### src/rtl/traffic_pkg.sv
// Shared light encodings and phase codes for intersection signal control.
// The codes are common to every traffic controller block that imports this package.
package traffic_pkg;

  localparam int unsigned NumApproaches = 4;

  typedef enum logic [1:0] {
    LightRed    = 2'b00,
    LightYellow = 2'b01,
    LightGreen  = 2'b10
  } light_e;

  typedef enum logic [1:0] {
    PhAllRed = 2'b00,
    PhGreen  = 2'b01,
    PhYellow = 2'b10
  } phase_e;

  // Round-robin pick: first set request strictly after 'last', wrapping.
  // The result is 'last' itself when req is empty or only 'last' is set.
  function automatic logic [1:0] pick_winner(input logic [3:0] req, input logic [1:0] last);
    logic [1:0] idx;
    logic [1:0] win;
    win = last;
    // Walk from furthest to nearest so the nearest hit is the one kept.
    for (int k = 4; k >= 1; k--) begin
      idx = last + 2'(k);
      if (req[idx]) win = idx;
    end
    return win;
  endfunction

endpackage

### src/rtl/phase_timer.sv
// Per-phase cycle counter: cleared on state entry, otherwise counts up and saturates.
module phase_timer #(
  parameter int unsigned CNT_W = 8
) (
  input  logic             clk,
  input  logic             reset,
  input  logic             clear,
  output logic [CNT_W-1:0] cnt
);

  logic [CNT_W-1:0] cnt_q, cnt_d;

  always_comb begin
    cnt_d = cnt_q;
    if (clear) begin
      cnt_d = '0;
    end else if (cnt_q != '1) begin
      cnt_d = cnt_q + 1'b1;
    end
  end

  always_ff @(posedge clk) begin
    if (reset) begin
      cnt_q <= '0;
    end else begin
      cnt_q <= cnt_d;
    end
  end

  assign cnt = cnt_q;

endmodule

### src/rtl/intersection_phase_scheduler.sv
// Four-approach intersection scheduler: round-robin arbiter plus ALL_RED/GREEN/YELLOW FSM.
// Gap-out after a minimum green, max-out when contested, rest on green when uncontested.
module intersection_phase_scheduler
  import traffic_pkg::*;
#(
  parameter int unsigned T_GREEN_MIN = 3,
  parameter int unsigned T_GREEN_MAX = 8,
  parameter int unsigned T_YELLOW    = 2,
  parameter int unsigned T_ALLRED    = 1,
  parameter int unsigned CNT_W       = 8
) (
  input  logic       clk,
  input  logic       reset,
  input  logic [3:0] req,
  output logic [3:0] grant,
  output logic [7:0] lights,
  output logic [1:0] phase
);

  if (T_GREEN_MIN < 1 || T_GREEN_MAX < 1 || T_YELLOW < 1 || T_ALLRED < 1) begin : gen_bad_t
    $error("intersection_phase_scheduler: all T_* parameters must be >= 1");
  end
  if (T_GREEN_MIN > T_GREEN_MAX) begin : gen_bad_green
    $error("intersection_phase_scheduler: T_GREEN_MIN must not exceed T_GREEN_MAX");
  end
  if (CNT_W < 1 || CNT_W > 31 || (T_GREEN_MAX >> CNT_W) != 0) begin : gen_bad_cnt
    $error("intersection_phase_scheduler: T_GREEN_MAX must fit below 2**CNT_W");
  end

  localparam logic [CNT_W-1:0] AllRedEnd   = CNT_W'(T_ALLRED - 1);
  localparam logic [CNT_W-1:0] GreenMinEnd = CNT_W'(T_GREEN_MIN - 1);
  localparam logic [CNT_W-1:0] GreenMaxEnd = CNT_W'(T_GREEN_MAX - 1);
  localparam logic [CNT_W-1:0] YellowEnd   = CNT_W'(T_YELLOW - 1);

  phase_e           state_q, state_d;
  logic [1:0]       last_q, last_d;
  logic [3:0]       grant_q, grant_d;
  logic [7:0]       lights_q, lights_d;
  logic [CNT_W-1:0] cnt;
  logic             clear;
  logic             own_req;
  logic [3:0]       other;

  phase_timer #(
    .CNT_W (CNT_W)
  ) u_phase_timer (
    .clk   (clk),
    .reset (reset),
    .clear (clear),
    .cnt   (cnt)
  );

  assign own_req = |(req & grant_q);
  assign other   = req & ~grant_q;
  assign clear   = (state_d != state_q);

  always_comb begin
    state_d = state_q;
    last_d  = last_q;
    unique case (state_q)
      PhAllRed: begin
        if (cnt >= AllRedEnd && req != 4'b0000) begin
          state_d = PhGreen;
          last_d  = pick_winner(req, last_q);
        end
      end
      PhGreen: begin
        if (other != 4'b0000 &&
            ((!own_req && cnt >= GreenMinEnd) || cnt >= GreenMaxEnd)) begin
          state_d = PhYellow;
        end
      end
      PhYellow: begin
        if (cnt >= YellowEnd) state_d = PhAllRed;
      end
      default: state_d = PhAllRed;
    endcase
  end

  // Outputs are decoded from the next state so they land with the state register.
  always_comb begin
    grant_d  = 4'b0000;
    lights_d = 8'h00;
    if (state_d != PhAllRed) begin
      grant_d = 4'b0001 << last_d;
    end
    for (int i = 0; i < NumApproaches; i++) begin
      if (grant_d[i]) begin
        lights_d[2*i +: 2] = (state_d == PhGreen) ? LightGreen : LightYellow;
      end
    end
  end

  always_ff @(posedge clk) begin
    if (reset) begin
      state_q  <= PhAllRed;
      last_q   <= 2'd3;
      grant_q  <= 4'b0000;
      lights_q <= 8'h00;
    end else begin
      state_q  <= state_d;
      last_q   <= last_d;
      grant_q  <= grant_d;
      lights_q <= lights_d;
    end
  end

  assign grant  = grant_q;
  assign lights = lights_q;
  assign phase  = state_q;

endmodule
### config.mk
export PLATFORM = asap7
export DESIGN_NAME = intersection_phase_scheduler
export DESIGN_NICKNAME = d
export VERILOG_FILES = /design/src/rtl/traffic_pkg.sv /design/src/rtl/phase_timer.sv /design/src/rtl/intersection_phase_scheduler.sv
export SDC_FILE = /design/constraint.sdc
export NUM_CORES = 1
export LEC_CHECK = 0
export ABC_AREA = 1
export BUFFER_PORTS_ARGS = -buffer_cell BUFx2_ASAP7_75t_R
export CORE_ASPECT_RATIO = 1.2
export CORE_MARGIN = 0.75
export CORE_UTILIZATION = 41
export CORNER = TC
export CTS_CLUSTER_DIAMETER = 40
export DETAILED_ROUTE_END_ITERATION = 16
export PLACE_DENSITY_LB_ADDON = 0.15
export SYNTH_ARGS = -nofsm -noshare
export SYNTH_HDL_FRONTEND = slang
export SYNTH_SLANG_ARGS = --single-unit
export TNS_END_PERCENT = 50
### constraint.sdc
# times in ps, capacitances in fF
create_clock -name clk -period 290 [get_ports clk]
set_input_delay 58 -clock clk [delete_from_list [all_inputs] [get_ports clk]]
set_output_delay 58 -clock clk [all_outputs]
set_load 0.5 [all_outputs]
==> impl_summary.md <==
Clock tree
The maximum buffer depth of the clock tree is 2. CTS built an H-tree with a depth of 1. The number of sinks on the clock net is 24. The number of clock buffers added by TritonCTS is 3. TritonCTS built the clock tree. In this run the clock root is driven by a BUFx2. The number of gates resized after cts is 0. The clock latency on the worst-skew pair is 51 ps. After clock tree synthesis, the clock-pin slew on the worst setup and hold paths is 44 ps.

STA
Static timing analysis puts the maximum clock frequency at roughly 3600 MHz. Setup total negative slack on the finished layout was measured at 0 ps. The count of endpoints failing hold in the final timing report is 0.

Clock skew on the completed layout was measured at ~5.7 ps. The final setup violation count is 0. Measured against its own limit, the worst slew margin works out to 0.821. Dividing the final minimum period by the clock period gives 0.969. The slew of the pin with the lowest slew margin is between 50 and 60 ps. The minimum period implied by the final worst setup slack is 281 ps.

The worst setup margin is 9.13 ps. The worst hold margin is ~20 ps. The final-report max-slew violation count is 0.

Setup repair after global routing could not meet its margin everywhere.

Logic synthesis
The mapped cell area is 20.8 sq um. The gate count of the mapped netlist is 168. The most used flip-flop cell after synthesis is DFFHQNx1. The synthesized netlist contains 24 unique library cells.

The compound-cell area share of the yosys netlist is 0.144. After synthesis the netlist holds a flip-flop and latch count of 24. The post-synthesis adder-cell area fraction is 0. The basic-gate share of the synthesized area counting and, or, nand and nor cells is 0.343. After synthesis, the largest family of logic cells by area is simple AND/OR/NAND/NOR gates. The per-instance average area after synthesis is 0.124 sq um.

The count of warnings emitted by yosys is 1. The number of nets in the synthesized netlist is 174. The xor/xnor share of the synthesized area is 0.0624. The async set-or-reset flop fraction in the synthesized netlist is 0. The share of synthesized area occupied by flip-flops and latches is 0.336.

Final layout
Of the cells placed in the final design, the portion with a size suffix greater than 1 is 0.359. From synthesis to final layout, the design area changed by 18.8%. The final non-filler cell area is about 25 sq um. The total number of nets in the final design is 205.

Once layout is complete, the cells apart from fillers number 254. For this run, the share of the core covered by cells in the final layout is 0.505. The antenna diode instance count is 0.

Floorplanning
The height of the chip is 9.30 um. The horizontal die dimension is approximately 8.0 um. After floorplanning, the core was sized to cover 49.0 sq um. For this design the top-level I/O count stands at 20. The initial core utilization is 0.425.

The number of rows created at floorplan is 28. The floorplan step defined a die boundary enclosing around 74 sq um.

Worst setup path
In this run the worst setup path begins at last_q[0]$_SDFF_PP1_. The number of buffer and inverter instances along the worst setup path is 3. The type of destination of the critical path is a flip-flop.

For this run, the slowest stage of the critical path takes 61 ps. The data arrival time of the critical path is roughly 320 ps. The internal reg-to-reg setup slack is between 9 and 10 ps. The highest fanout seen on the critical path is 9. Walking the worst path, the cells encountered are BUFx6f > XNOR2x1 > INVx4 > NOR2x1 > NOR3x1 > NAND2x1 > AOI21x1 > INVx4 > NAND3x2 > NOR2x2. The worst setup path is launched from a flip-flop.

In this run the critical register-to-register path is launched from last_q[0]$_SDFF_PP1_. The most numerous cell on the critical path is INVx4. The worst register-to-register path ends at lights[3]$_SDFF_PP0_. The path type of the worst setup path is flip-flop to flip-flop. The cell depth of the worst flop-to-flop path is 10. The required time of the critical path is about 330 ps. The largest individual stage delay along the critical path comes from the cell DFFHQNx1. The cell family contributing the most delay on the critical path is simple AND/OR/NAND/NOR gates.

Placed design
The final HPWL from detailed placement is about 260 um. The count of input and output buffers is 19. After detailed placement, the total cell area comes to 24.2 sq um.

The final estimated routing congestion in global placement is 0.504. Prior to clock tree synthesis, the placed netlist has a worst setup slack of 7.45 ps. Once placement completed, the tool counted placed cells totaling 247.

Global routing
The pin count of the biggest net entering global routing is 15. The wire length of the first global-routing pass is 539 um. Across every metal layer, demand over resource in global routing totals 0.0549.

The global route total overflow is 0. The via count of the first global-routing pass is 1341.

Flow run
The max-capacitance violation count is 0.

Detailed routing
The DRC violation count after routing is 0. In the routed layout, each cell is associated on average with a via count of 4.96. The count of nets left with antenna violations once routing finished came out at 0. The number of DRC violations after detailed-routing iteration 0 is 15.

Dividing the detail-routed wire length by the instance count gives between 1 and 1.5 um. The post-detailed-routing wire length is 306 um. The first TritonRoute pass finished after 2 iterations. The total number of vias is 1260.

Pwr
The largest vdd supply drop is between 3 and 4 mV. Dividing total power by cell area gives a power density of 16700 nW/um^2. The completed layout was analyzed and its total power is 0.414 mW. For this design the static power due to leakage is between 20 and 25 nW.

Min path
The hold path endpoint is phase[1]$_SDFF_PP0_. The source of the worst hold timing path is reset. In this run the worst hold path is classified as input pin to flip-flop.

The worst hold path passes through 2 cells.

Run status
The flow ran to the end, and the final reports show no timing, DRC or antenna violations.
## where the power goes
part | internal (mW) | switching, mW | leakage [nW] | total, mW
Clock | 0.0122 | 0.0305 | 0.281 | 0.0428
Sequential | 0.133 | 0.0127 | 5.31 | 0.146
Combinational | 0.0915 | 0.134 | 15.4 | 0.225
## routing by layer
metal  routed length [um]  track usage
M3                    147        0.109
M2                    132        0.119
M4                     19       0.0179
M7                      0            0
M6                      0            0
M5                      7       0.0207
## cells in the mapped netlist, types with 2 or more instances
library cell | number | area share
AND2x2 | 4 | 0.017
AND3x1 | 5 | 0.021
AOI21x1 | 8 | 0.045
AOI22x1 | 4 | 0.028
BUFx3 | 3 | 0.013
BUFx6f | 2 | 0.014
DFFHQNx1 | 24 | 0.34
INVx1 | 27 | 0.057
INVx2 | 8 | 0.022
INVx4 | 2 | 0.0084
NAND2x1 | 13 | 0.055
NAND3x1 | 4 | 0.031
NOR2x1 | 29 | 0.12
NOR2x2 | 4 | 0.028
NOR3x1 | 5 | 0.039
OA21x2 | 8 | 0.039
OAI21x1 | 5 | 0.028
XOR2x2 | 7 | 0.054
## cell families after synthesis
logic type / after synthesis
flip-flops: 24
AO/OA/AOI/OAI: 26
AND/OR/NAND/NOR: 68
XOR/XNOR: 8
buffers and inverters: 42
## worst max path at each step
stage / to / slack [ps] / depth (start not counted)
final: lights[3]$_SDFF_PP0_ / 9 / 10
after CTS: lights[3]$_SDFF_PP0_ / 7 / 10
after global placement: lights[5]$_SDFF_PP0_ / 9 / 8
after floorplan: lights[5]$_SDFF_PP0_ / 16 / 8
after detailed placement: lights[5]$_SDFF_PP0_ / 7 / 8
after global routing: lights[3]$_SDFF_PP0_ / -3 / 11
## what timing repair did
item / 4_1_cts / 5_1_grt
setup endpoints to repair: 0 / 5
setup buffers: 0 / 3
hold buffers: 0 / 0
## registers in the layout (all words and copies together), names as in the netlist
signal / cells
phase: 2
grant: 4
u_phase_timer.cnt: 8
lights: 8
last_q: 2
## area by class of cell
class                      count  area [sq um]
fill                         288          24.3
multi-input combinational    102          11.4
sequential                    24          7.00
clock buffer                   3         0.219
timing repair buffer          31          2.55
tap                           56          1.63
inverter                      37          1.82
clock inverter                 1        0.0729
## placed cells by master (no fill, tap or decap)
cell / n
INVx3: 1
AND2x2: 4
BUFx3: 10
AO21x1: 1
NOR2x2: 4
NAND3x2: 1
NAND3x1: 4
INVx2: 8
OA21x2: 8
OR3x1: 1
XOR2x2: 7
OAI21x1: 5
NOR2x1: 29
AND3x1: 5
INVx4: 2
BUFx2: 22
NAND2x1: 13
BUFx6f: 2
XNOR2x1: 1
AOI22x1: 4
DFFHQNx1: 24
INVx1: 27
AOI21x1: 8
NOR3x1: 5
NAND2x2: 1
AND4x2: 1
Note: power is estimated with default switching activity, not from simulation.
